### src/rtl/instr_encoder.sv
// instr_encoder: packs decoded RV32I fields into 32-bit instruction words.
// Illegal field combinations are replaced by NOP_WORD and flagged on 'invalid'.
// Input/output are valid/ready streams joined by a 2-entry skid buffer
// (output register + skid register) so that in_ready is purely registered.
module instr_encoder #(
  parameter int          CNT_W    = 16,
  parameter logic [31:0] NOP_WORD = 32'h0000_0013
) (
  input  logic             clk,
  input  logic             reset,
  input  logic             in_valid,
  output logic             in_ready,
  input  logic [6:0]       opcode,
  input  logic [2:0]       funct3,
  input  logic [6:0]       funct7,
  input  logic [4:0]       rd,
  input  logic [4:0]       rs1,
  input  logic [4:0]       rs2,
  input  logic [31:0]      imm,
  output logic             out_valid,
  input  logic             out_ready,
  output logic [31:0]      instr,
  output logic             invalid,
  output logic [31:0]      accept_count,
  output logic [CNT_W-1:0] invalid_count
);

  localparam logic [6:0] OP_LUI    = 7'b0110111;
  localparam logic [6:0] OP_AUIPC  = 7'b0010111;
  localparam logic [6:0] OP_JAL    = 7'b1101111;
  localparam logic [6:0] OP_JALR   = 7'b1100111;
  localparam logic [6:0] OP_BRANCH = 7'b1100011;
  localparam logic [6:0] OP_LOAD   = 7'b0000011;
  localparam logic [6:0] OP_STORE  = 7'b0100011;
  localparam logic [6:0] OP_OPIMM  = 7'b0010011;
  localparam logic [6:0] OP_OP     = 7'b0110011;

  typedef struct packed {
    logic [31:0] word;
    logic        inv;
  } enc_t;

  enc_t enc, outq, skid;
  logic skid_vld, skid_nxt;
  logic acc, out_free;
  logic imm12_ok, is_shift, sh_f7_ok, op_f7_ok, bad;
  logic [31:0] word;

  assign acc      = in_valid && in_ready;
  assign out_free = !out_valid || out_ready;
  assign skid_nxt = out_free ? (skid_vld && acc) : (skid_vld || acc);
  assign instr    = outq.word;
  assign invalid  = outq.inv;

  assign imm12_ok = (imm[31:11] == {21{imm[11]}});
  assign is_shift = (funct3 == 3'b001) || (funct3 == 3'b101);
  assign sh_f7_ok = (funct7 == 7'b0000000) ||
                    (funct7 == 7'b0100000 && funct3 == 3'b101);
  assign op_f7_ok = (funct7 == 7'b0000000) ||
                    (funct7 == 7'b0100000 && (funct3 == 3'b000 || funct3 == 3'b101));

  // Format selection and legality check for the bundle on the input port.
  always_comb begin
    word = NOP_WORD;
    bad  = 1'b0;
    case (opcode)
      OP_OP: begin
        bad  = !op_f7_ok;
        word = {funct7, rs2, rs1, funct3, rd, opcode};
      end
      OP_OPIMM: begin
        if (is_shift) begin
          bad  = !sh_f7_ok || (imm[31:5] != 27'd0);
          word = {funct7, imm[4:0], rs1, funct3, rd, opcode};
        end else begin
          bad  = !imm12_ok;
          word = {imm[11:0], rs1, funct3, rd, opcode};
        end
      end
      OP_LOAD: begin
        bad  = (funct3 == 3'b011) || (funct3 == 3'b110) || (funct3 == 3'b111) || !imm12_ok;
        word = {imm[11:0], rs1, funct3, rd, opcode};
      end
      OP_JALR: begin
        bad  = (funct3 != 3'b000) || !imm12_ok;
        word = {imm[11:0], rs1, funct3, rd, opcode};
      end
      OP_STORE: begin
        bad  = (funct3 >= 3'b011) || !imm12_ok;
        word = {imm[11:5], rs2, rs1, funct3, imm[4:0], opcode};
      end
      OP_BRANCH: begin
        bad  = (funct3 == 3'b010) || (funct3 == 3'b011) || imm[0];
        word = {imm[12], imm[10:5], rs2, rs1, funct3, imm[4:1], imm[11], opcode};
      end
      OP_LUI, OP_AUIPC: begin
        word = {imm[31:12], rd, opcode};
      end
      OP_JAL: begin
        bad  = imm[0];
        word = {imm[20], imm[10:1], imm[11], imm[19:12], rd, opcode};
      end
      default: bad = 1'b1;
    endcase
    enc.inv  = bad;
    enc.word = bad ? NOP_WORD : word;
  end

  // Skid buffer, registered in_ready and accept/invalid counters.
  always_ff @(posedge clk) begin
    if (reset) begin
      out_valid     <= 1'b0;
      in_ready      <= 1'b0;
      outq          <= '0;
      skid          <= '0;
      skid_vld      <= 1'b0;
      accept_count  <= '0;
      invalid_count <= '0;
    end else begin
      if (out_free) begin
        if (skid_vld) begin
          outq      <= skid;
          out_valid <= 1'b1;
          if (acc) skid <= enc;
        end else begin
          out_valid <= acc;
          if (acc) outq <= enc;
        end
      end else if (acc) begin
        skid <= enc;
      end
      skid_vld <= skid_nxt;
      in_ready <= !skid_nxt;
      if (acc) begin
        accept_count <= accept_count + 32'd1;
        if (enc.inv && (invalid_count != {CNT_W{1'b1}}))
          invalid_count <= invalid_count + 1'b1;
      end
    end
  end

endmodule

### config.mk
export PLATFORM = asap7
export DESIGN_NAME = instr_encoder
export DESIGN_NICKNAME = d
export VERILOG_FILES = /design/src/rtl/instr_encoder.sv
export SDC_FILE = /design/constraint.sdc
export NUM_CORES = 1
export LEC_CHECK = 0
export BUFFER_PORTS_ARGS = -buffer_cell BUFx4_ASAP7_75t_R
export CORE_MARGIN = 1.5
export CORE_UTILIZATION = 51
export CORNER = TC
export CTS_CLUSTER_DIAMETER = 30
export DETAILED_ROUTE_END_ITERATION = 16
export PLACE_DENSITY = 0.79
export SKIP_LAST_GASP = 1
export SLEW_MARGIN = 20
export SYNTH_ARGS = -nofsm -noshare
export SYNTH_HDL_FRONTEND = slang
export SYNTH_SLANG_ARGS = --single-unit
export TNS_END_PERCENT = 100
### constraint.sdc
# times in ps, capacitances in fF
create_clock -name clk -period 360 [get_ports clk]
set_input_delay 18 -clock clk [delete_from_list [all_inputs] [get_ports clk]]
set_output_delay 18 -clock clk [all_outputs]
set_load 0.5 [all_outputs]
# Word-level counts from Yosys, hierarchy flattened
# Index checks and enable logic that the tools add are counted.
[totals]
regBits = 117
latch_bits = 0
ram_bits = 0
mem_bits_ro = 0
input_bits = 68
memories = 0
[op_classes]
addsub = 2
multipliers = 0
n_div = 0
n_lt_le_gt_ge = 1
eq_ne = 19
shifts = 0
mux = 12
bitwise = 0
reduce_logical = 33
[ops]
columns = ["operator", "n"]
rows = [
  ["$pmux 32 s7", 1],
  ["$mux 33", 5],
  ["$mux 32", 2],
  ["$add 32x1->32 const B", 1],
  ["$eq 7x6->1 const B", 4],
  ["$reduce_bool 27->1", 1],
  ["$eq 7x7->1 const B", 3],
  ["$eq 20x20->1", 1],
  ["$add 16x1->16 const B", 1],
  ["$ne 16x16->1 const B", 1],
  ["$eq 7x5->1 const B", 2],
  ["$logic_or 1x1->1", 14],
  ["$eq 3x3->1 const B", 3],
  ["$pmux 1 s8", 1],
  ["$eq 7x2->1 const B", 1],
  ["$logic_not 7->1", 1],
  ["$eq 3x2->1 const B", 2],
  ["$logic_and 1x1->1", 5],
  ["$logic_not 1->1", 5],
  ["$reduce_and 2->1", 2],
  ["$reduce_or 2->1", 2],
  ["$eq 3x1->1 const B", 1],
  ["$ge 3x2->1 const B", 1],
  ["$logic_not 3->1", 1],
  ["other kinds (4)", 6],
]

# Longest topological paths before layout
# Gate-level depths: netlist of run 1.
[depth]
ltp_word = 11
ltp_mapped = 10
mapped_depth_nobuf = 7

# Least setup slack after synthesis of run 1
# OpenSTA, ideal clock, no wires.
[synth_path]
path_type = "flip-flop to flip-flop"
startpoint = "reg accept_count[1]"
endpoint = "reg accept_count[28]"
arrival_ps = 350.4
t_required_ps = 345.1
slack_ps = -5.3
stages_incl_launch_ff = 8
n_path_buf = 0
synth_period_minus_slack_ps = 365.3
cell_sequence = "DFFHQNx1 OR2x2 OR5x1 OR4x2 OR4x1 OR4x1 XNOR2x1 AND2x4"
[synth_between]
elab_chain_len = 1
[synth_rtl]
columns = ["item", "line", "text"]
rows = [
  ["start: declaration", "24", "output logic [31:0] accept_count,"],
  ["start signal: assignment", "135", "accept_count <= accept_count + 32'd1;"],
  ["$add 32x1->32", "135", ""],
]
# No other way between the ends.
# A chain may end at the register's enable or synchronous reset.

# Final worst setup path of run 1
[layout_path]
startpoint = "reg accept_count[2]"
endpoint = "reg accept_count[28]"
# The elaborated chain is that of the path after synthesis.

==> flow_metrics.tcl, run 1 <==
set metrics [dict create \
    io_pins 151 \
    initial_utilization_pct 51.7 \
    core_um2 184 \
    fp.dieH_um 16.6 \
    ys_warn_count 1 \
    mostFrequentLayoutCells "BUFx4, DFFHQNx1, INVx1, OR3x1, BUFx2" \
    nNetsFinal 1011 \
    dieArea_um2 277 \
    dr.pass1.iters 4 \
    post-route-period-util_pct 97.8 \
    final_common_cell "BUFx4" \
    vias_per_cell 7.29 \
    synth-xor-area-share_pct 2.73 \
    synth_comb_area_leader "compound AO/OA/AOI/OAI gates" \
    finalHoldViolations 0 \
    maxCapViolations 0 \
    placed_cell_area_um2 112 \
    avgSynthCellArea_um2 0.128 \
    numClockSinks 115 \
    critPathMaxFanout 7 \
    crit_path_start_kind "flop" \
    cts_root_buffer "BUFx4" \
    tightest_slew_ps 147 \
    grt_usage_pct 9.66 \
    skew_ps 5.05 \
    wire_per_inst_um 2.12 \
    slew-limit-headroom_pct 54.0 \
    synth-simple-area-share_pct 25.3 \
    grt_pass1_vias 7034 \
    synth-compound-area-share_pct 27.5 \
    hp-class "in -> reg" \
    ant_nets 0 \
    ys_types 39 \
    gp_congestion 0.590 \
    synth_nets 813 \
    synthAdderAreaFrac_pct 0.138 \
    vias 7701 \
    overflow 0 \
    cp_slowest_stage_delay_ps 61 \
    ys_ff_latch 115 \
    max_freq_ghz 2.84 \
    path_class "reg -> reg" \
    worstSetupEndpointType "flop" \
    clkSlewWorstSetupHoldPaths_ps 14 \
    required_ps 436 \
    slew_violations 0 \
    nFillCells 967 \
    crit_buf_inv 0 \
    p_seq_share_pct 37.7 \
    final_layout_size_suffix_gt1_share_pct 44.2 \
    areaGrowthSynthToFinish_pct 29.1 \
    status "finished clean" \
    power.leakage_nw 128 \
    drc 0 \
    arrival_ps 428 \
    setup_viol 0 \
    switching_power_uw 232 \
    rsz0062_at_grt "no" \
    grt_pass1_wl_um 3560 \
    p_per_area_nw_per_um2 8600 \
    grt_max_degree 61 \
    die_w_um 16.6 \
    ir_worst_vdd_uv 3400 \
    clockBufferDepth 2 \
    critPathTopFamily "simple AND/OR/NAND/NOR gates" \
    synthesis.area_um2 95.0 \
    wl_um 2240 \
    port-buffer-count 150 \
    final.setup.tns_ps 0 \
    seq_area_um2 33.5 \
    numCtsBuffers 17 \
    crit_chain "OR2x2, OR5x1, OR4x2, OR4x2, OR4x1, XNOR2x1, AND2x4" \
    multiInputGateArea_um2 53.0 \
    pwr-share-comb_pct 11.0 \
    synthCells 745 \
    switching_share_pct 22.0 \
    rows 50 \
    hpwl_um 1630 \
    yosysSeqAreaShare_pct 35.3 \
    critPathMostFrequentCell "OR4x2" \
    p_clk_share_pct 51.4 \
    diodes 0 \
    drt_iter0_drc 186 \
    insertion_delay_ps 83 \
    timing.final.crit_period_ps 352 \
    fin_area_um2 123 \
    cts_tree "done" \
    internal-power_uw 823 \
    critPathSlowestCell "OR5x1" \
    htreeDepth 4 \
]
==> path summary, 6_finish.rpt <==
path | depth (start not counted) | slack, ps | endpoint | from
max | 7 | 8 | accept_count[28] | accept_count[2]
min | 5 | 4 | skid[11] | imm[3]
max reg2reg | 7 | 8 | accept_count[28] | accept_count[2]
min reg2reg | 1 | 56 | invalid_count[9] | invalid_count[9]
==> cell type report <==
type	count	area share, %
clock buffer	28	5.09
multi-input combinational	476	43.2
sequential	115	27.3
tap	100	2.38
timing repair buffer	235	18.2
clock inverter	4	0.333
inverter	98	3.51
==> cells in the mapped netlist <==
| cell | n | share of area (%) |
|---|---|---|
| AND2x2 | 21 | 1.9 |
| AND2x4 | 2 | 0.31 |
| AND3x1 | 42 | 3.9 |
| AND4x1 | 9 | 0.97 |
| AND5x1 | 5 | 0.61 |
| AO211x2 | 1 | 0.25 |
| AO21x1 | 19 | 1.7 |
| AO221x1 | 3 | 0.46 |
| AO222x2 | 8 | 1.5 |
| AO22x1 | 5 | 0.69 |
| AO31x2 | 1 | 0.25 |
| AO32x1 | 2 | 0.25 |
| AOI211x1 | 6 | 1.1 |
| AOI21x1 | 35 | 4.3 |
| AOI221x1 | 24 | 5.2 |
| AOI22x1 | 12 | 1.8 |
| BUFx2 | 51 | 3.9 |
| BUFx3 | 3 | 0.28 |
| BUFx4f | 1 | 0.12 |
| BUFx6f | 1 | 0.15 |
| DFFHQNx1 | 115 | 35 |
| INVx1 | 98 | 4.5 |
| MAJx2 | 1 | 0.14 |
| NAND2x1 | 16 | 1.5 |
| NAND3x1 | 5 | 0.84 |
| NOR2x1 | 16 | 1.5 |
| NOR3x1 | 2 | 0.34 |
| OA211x2 | 16 | 2.0 |
| OA21x2 | 49 | 5.3 |
| OA31x2 | 2 | 0.46 |
| OAI21x1 | 19 | 2.3 |
| OR2x2 | 38 | 3.5 |
| OR3x1 | 68 | 6.3 |
| OR4x1 | 20 | 2.1 |
| OR4x2 | 1 | 0.12 |
| OR5x1 | 12 | 1.5 |
| XNOR2x1 | 2 | 0.37 |
| XNOR2x2 | 13 | 2.2 |
| XOR2x2 | 1 | 0.17 |
==> repair_timing <==
item	CTS	global route
endpoints found under the hold margin	52	1
endpoints found under the setup margin	0	2
hold buffers	51	1
setup buffers	0	1
resized for setup	0	1
==> flip-flops by register name, summed over array words and instances (netlist names) <==
signal / cells
out_valid: 1
in_ready: 1
instr: 31
invalid: 1
skid: 32
accept_count: 32
invalid_count: 16
skid_vld: 1
==> worst reg2reg max path: cells and delay by family (launching register included) <==
kind,cells,stage delay (ps)
XOR/XNOR,1,26
flip-flops,1,52
AND/OR/NAND/NOR,6,269
==> through the flow <==
stage               cells  power [mW]  setup slack [ps]  hold slack, ps  util [%]
finish               1056        1.06              7.95            4.04      66.8
global route         1056        1.08             0.150           0.584      66.8
CTS                  1054        1.06              5.01           0.886      66.7
detailed placement    971       0.518              5.70            56.1      61.0
global placement      971       0.517              7.03            55.2      61.0
floorplan             745       0.470             -5.26            40.2         -
==> metal layers <==
metal	up-vias	wire length, um	track usage (%)
M6	0	0	0
M3	532	1040	18.3
M7	-	0	0
M4	64	309	4.82
M5	0	35	1.70
M2	4063	848	22.3
M1	3042	-	-
==> cells by family (layout without fill, tap and decap cells) <==
logic type | Yosys count | count (layout)
adders and majority gates | 1 | 1
xor gates and xnor gates | 16 | 16
AOI/OAI and AO/OA | 202 | 202
buffers and inverters | 154 | 365
and+or+nand+nor | 257 | 257
DFF | 115 | 115
==> power by group through the flow <==
stage,Clock [mW],Sequential [mW],Combinational [mW]
after floorplan,0,0.408,0.0621
after global placement,0,0.409,0.108
after detailed placement,0,0.409,0.109
after CTS,0.546,0.398,0.115
after global routing,0.560,0.397,0.121
final,0.542,0.398,0.116
Note: power is estimated with default switching activity, not from simulation.
==> inputs of run 2 (changes only) <==
- ABC_AREA: not set -> 1
- CORE_UTILIZATION: 51 -> 50
- PLACE_DENSITY: 0.79 -> 0.76
==> run 2 against run 1 <==
Compared with the run above:
- register-to-register slack improved by 23 ps
- clock power decreased by 5.7%
- sequential power decreased by 2%
- hold slack got worse by 0.18 ps
- critical path depth increased by 2
- non-clock buffer count decreased by 25
- first-iteration DRC count increased by 35%
- global-route usage decreased by 0.64 points
- wire length increased by 11%
- highest routed layer unchanged
==> flow_metrics.tcl, run 2 <==
set metrics [dict create \
    grtUsagem4_pct 3.19 \
    rows 56 \
    p_per_area_nw_per_um2 7150 \
    synth_nets 1090 \
    io_pins 151 \
    ctsResizeCount 0 \
    max_freq_ghz 3.04 \
    numClockSinks 115 \
    arrival_ps 394 \
    grt_max_degree 56 \
    diodes 0 \
    synthFlopType "DFFHQNx1" \
    skew_ps 5.93 \
    internal-power_uw 781 \
    grt_pass1_wl_um 4080 \
    final_layout_size_suffix_gt1_share_pct 33.5 \
    cp_slowest_stage_delay_ps 65 \
    slew_violations 0 \
    ys_types 37 \
    ant_nets 0 \
    pwr-share-comb_pct 12.3 \
    required_ps 425 \
    timing.final.crit_period_ps 329 \
    dpl.cell_count 1253 \
    rsz0062_at_grt "no" \
    overflow 0 \
    areaGrowthSynthToFinish_pct 21.8 \
    nNetsFinal 1268 \
    cts_post_setup_buffers_inserted 0 \
    hp-class "in -> reg" \
    initial_utilization_pct 51.0 \
    final_common_cell "INVx1" \
    numCtsBuffers 17 \
    vias 8934 \
    synth_top_area_share_pct 28.5 \
    dr.pass1.iters 3 \
    grt_pass1_vias 8576 \
    placed_cell_area_um2 134 \
    crit_chain "INVx1, AND3x1, INVx1, OR4x1, NOR3x1, AOI21x1, BUFx6f, AO21x1, AOI21x1" \
    die_w_um 18.3 \
    ir_worst_vdd_uv 3030 \
    critPathSlowestCell "DFFHQNx1" \
    tightest_slew_ps 171 \
    netlist.top_cell.by_area "DFFHQNx1" \
    gp_congestion 0.548 \
    ys_warn_count 1 \
    p_seq_share_pct 37.9 \
    p_clk_share_pct 49.8 \
    clkSlewWorstSetupHoldPaths_ps 14 \
    cts_tree "done" \
    fp.dieH_um 18.3 \
    vias_per_cell 6.74 \
    final.setup.tns_ps 0 \
    setup_viol 0 \
    status "finished clean" \
    switching_power_uw 245 \
    fin_area_um2 143 \
    grt.busiest_layer "M2" \
    post-route-period-util_pct 91.5 \
    dp_slack_ps 20.8 \
    grtUsagem3_pct 18.0 \
    crit_path_start_kind "flop" \
    instances_no_fill 1325 \
    synth_most_common_cell "INVx1" \
    insertion_delay_ps 85 \
    setup_slack_ps 30.6 \
    finalHoldViolations 0 \
    core_um2 231 \
    drc 0 \
    path_class "reg -> reg" \
    ys_ff_latch 115 \
    synthArstFlopShare_pct 0 \
    clockBufferDepth 2 \
    yosysSeqAreaShare_pct 28.5 \
    power.leakage_nw 146 \
    wire_per_inst_um 1.88 \
    cts_root_buffer "BUFx4" \
    avgSynthCellArea_um2 0.115 \
    worstSetupEndpointType "flop" \
    synthCells 1022 \
    synthTopCellsByCount "INVx1, NAND2x1, NOR2x1, DFFHQNx1, OA21x2" \
    synthesis.area_um2 118 \
    slew-limit-headroom_pct 46.6 \
    grt_usage_pct 9.03 \
    grt_util_m2_pct 20.2 \
    htreeDepth 4 \
    hpwl_um 1910 \
    synth_area_leaders "DFFHQNx1, NAND2x1, NOR2x1" \
    wl_um 2490 \
    maxCapViolations 0 \
    critPathMaxFanout 32 \
    dieArea_um2 337 \
    port-buffer-count 150 \
    total_power_mw 1.03 \
    mostFrequentLayoutCells "INVx1, BUFx4, NAND2x1, NOR2x1, DFFHQNx1" \
    switching_share_pct 23.8 \
    drt_iter0_drc 251 \
]
==> run 2: changes by cell type after synthesis, moves of 37 or more <==
| cell | before | now |
|---|---|---|
| INVx1 | 98 | 157 |
| AOI21x1 | 35 | 73 |
| NAND2x1 | 16 | 130 |
| OR2x2 | 38 | 1 |
| NOR2x1 | 16 | 122 |
| OA21x2 | 49 | 103 |
| OR3x1 | 68 | 6 |
==> run 2: logic make-up after synthesis <==
| logic type | after synthesis | share of synthesized area, % |
|---|---|---|
| compound gates | 301 | 28.2 |
| xor+xnor | 17 | 2.32 |
| flops | 115 | 28.5 |
| buf+inv | 213 | 9.81 |
| simple gates | 376 | 31.2 |
==> run 2: final cells by class <==
class	instances	area, um^2
Fill cell	1297	87.6
Multi-Input combinational cell	694	72.7
Sequential cell	115	33.5
Timing Repair Buffer	210	20.6
Inverter	162	7.17
Clock buffer	26	5.69
Tap cell	112	3.27
Clock inverter	6	0.539
==> run 2: path summary, 6_finish.rpt <==
kind / slack (ps) / depth (start not counted) / start / endpoint
worst min-delay path: 4 / 4 / imm[14] / skid[15]
worst max register to register: 31 / 9 / invalid_count[8] / invalid_count[0]
worst min register to register: 60 / 1 / accept_count[27] / accept_count[27]
worst max-delay path: 31 / 9 / invalid_count[8] / invalid_count[0]
==> run 2: per-stage QoR <==
stage               utilization [%]  hold slack [ps]
finish                         62.1             3.86
CTS                            62.0            0.123
floorplan                         -             34.1
global placement               58.1             59.5
detailed placement             58.1             60.3
global route                   62.1            0.858
==> run 2: per-layer routing <==
layer	share of wire, %	wire length [um]
M5	3.3	83
M4	9.2	228
M3	48	1190
M7	0	0
M6	0	0
M2	40	983
==> run 2: repair_timing <==
action | 4_1_cts | 5_1_grt
setup endpoints to repair | 0 | 0
endpoints found under the hold margin | 67 | 3
hold buffers | 37 | 3
==> run 2: power by group through the flow <==
stage,registers [mW],logic [mW],clock network [mW]
4_1_cts,0.389,0.126,0.515
5_1_grt,0.388,0.133,0.528
2_1_floorplan,0.400,0.0813,0
3_3_place_gp,0.400,0.119,0
6_report,0.389,0.126,0.511
3_5_place_dp,0.400,0.120,0
==> run 2: worst max-delay path: cells and delay by family (launching register included) <==
family | cells | cell delay [ps]
and+or+nand+nor | 3 | 107
buffers and inverters | 3 | 65
DFF | 1 | 65
AOI/OAI and AO/OA | 3 | 60
==> inputs of run 3 (changes only) <==
- PLACE_DENSITY: 0.76 -> 0.74
==> run 3 against run 2 <==
Compared with the run above:
- clock skew is 0.21 ps lower
- first-iteration DRC count decreased by 39%
- flip-flop and latch count unchanged
- sequential power barely moved
- critical path depth decreased by 1
- final cell count increased by 0.30%
- sequential share of layout area is 0.20 points lower
- register-to-register slack is essentially flat
- fmax is essentially flat
- global-route usage hardly changed
- clock power grew 7.8%
- die area did not move
==> flow_metrics.tcl, run 3 (synthesis results as in run 2) <==
set metrics [dict create \
    required_ps 425 \
    cts_root_buffer "BUFx4" \
    post-route-period-util_pct 91.4 \
    cts_post_setup_buffers_inserted 0 \
    clkSlewWorstSetupHoldPaths_ps 17 \
    rsz0062_at_grt "no" \
    fp.dieH_um 18.3 \
    final.setup.tns_ps 0 \
    wire_per_inst_um 1.87 \
    setup_viol 0 \
    critPathMaxFanout 32 \
    grt_pass1_vias 8556 \
    grt_pass1_wl_um 4100 \
    rows 56 \
    crit_path_start_kind "flop" \
    areaGrowthSynthToFinish_pct 22.9 \
    clockBufferDepth 2 \
    ff2ff_path_depth 8 \
    max_freq_ghz 3.04 \
    grt_usage_pct 9.07 \
    slew_violations 0 \
    total_power_mw 1.06 \
    overflow 0 \
    hold_end "instr[13]" \
    core_um2 231 \
    maxCapViolations 0 \
    drc 0 \
    r2r-end "invalid_count[13]" \
    dpl.cell_count 1260 \
    io_pins 151 \
    holdPathStages 5 \
    multiInputGateArea_um2 72.7 \
    dr.pass1.iters 4 \
    dp_slack_ps 14.3 \
    slew-limit-headroom_pct 51.9 \
    skew_ps 5.72 \
    nFillCells 1278 \
    reg2reg_slack_ps 31 \
    final_common_cell "INVx1" \
    diodes 0 \
    cts_tree "done" \
    path_class "reg -> reg" \
    min-delay-start "imm[13]" \
    hpwl_um 1920 \
    grt_max_degree 38 \
    arrival_ps 394 \
    final_layout_size_suffix_gt1_share_pct 33.7 \
    nNetsFinal 1272 \
    initial_utilization_pct 51.0 \
    hp-class "in -> reg" \
    power.leakage_nw 147 \
    post-route-util_pct 62.6 \
    drt_iter0_drc 153 \
    insertion_delay_ps 84 \
    port-buffer-count 150 \
    timing.final.crit_period_ps 329 \
    finalHoldViolations 0 \
    crit_start "invalid_count[0]" \
    worstSetupEndpointType "flop" \
    htreeDepth 4 \
    placed_cell_area_um2 135 \
    tightest_slew_ps 154 \
    seq_area_um2 33.5 \
    fin_area_um2 145 \
    vias_per_cell 6.78 \
    mostFrequentLayoutCells "INVx1, BUFx4, NAND2x1, NOR2x1, DFFHQNx1" \
    ant_nets 0 \
    ir_worst_vdd_uv 3840 \
    dieArea_um2 337 \
    numCtsBuffers 17 \
    numClockSinks 115 \
    die_w_um 18.3 \
    status "finished clean" \
    gp_congestion 0.539 \
    holdWs_ps 1.89 \
    vias 9015 \
    setup_slack_ps 30.9 \
    instances_no_fill 1329 \
    wl_um 2480 \
    reg2reg_from "invalid_count[0]" \
    p_per_area_nw_per_um2 7360 \
]
-- run 3: cell type report --
type / instances / area share (%)
Tap cell: 112 / 2.26
Sequential cell: 115 / 23.2
Clock inverter: 9 / 1.16
Inverter: 162 / 4.96
Timing Repair Buffer: 214 / 14.3
Multi-Input combinational cell: 694 / 50.2
Clock buffer: 23 / 3.92
-- run 3: routing by layer --
layer	GRT usage, %	wire length (um)	part of all wire [%]	vias up
M3	17.8	1170	47	423
M6	0	0	0	0
M2	21.1	1000	40	4826
M7	0	0	0	-
M5	2.72	91	3.7	0
M1	-	-	-	3675
M4	2.55	219	8.8	91
-- run 3: critical path, cell delays in order, from the launching register on --
cell and delay (ps):
DFFHQNx1 71, NOR2x1 24, NAND2x1 24, OR4x1 60, NOR3x1 25, AOI21x1 15, BUFx6f 34, AO21x1 33
AOI21x1 11
-- run 3: report_power, final --
group / internal [mW] / switching, mW / leakage (nW)
Combinational: 0.0545 / 0.0706 / 112
Sequential: 0.386 / 0.00215 / 25.3
Clock: 0.355 / 0.195 / 10.1
-- run 3: how the worst max path moves through the flow --
stage                                   end  cells after the start
after floorplan            accept_count[17]                      8
after global placement     invalid_count[6]                     12
after detailed placement   invalid_count[4]                     12
after CTS                 invalid_count[13]                      8
after global routing       invalid_count[8]                      8
final                     invalid_count[13]                      8
-- run 3: what timing repair did --
action | in CTS | in global routing
gates resized for setup | 0 | 0
endpoints found under the hold margin | 55 | 0
hold buffers | 37 | 0
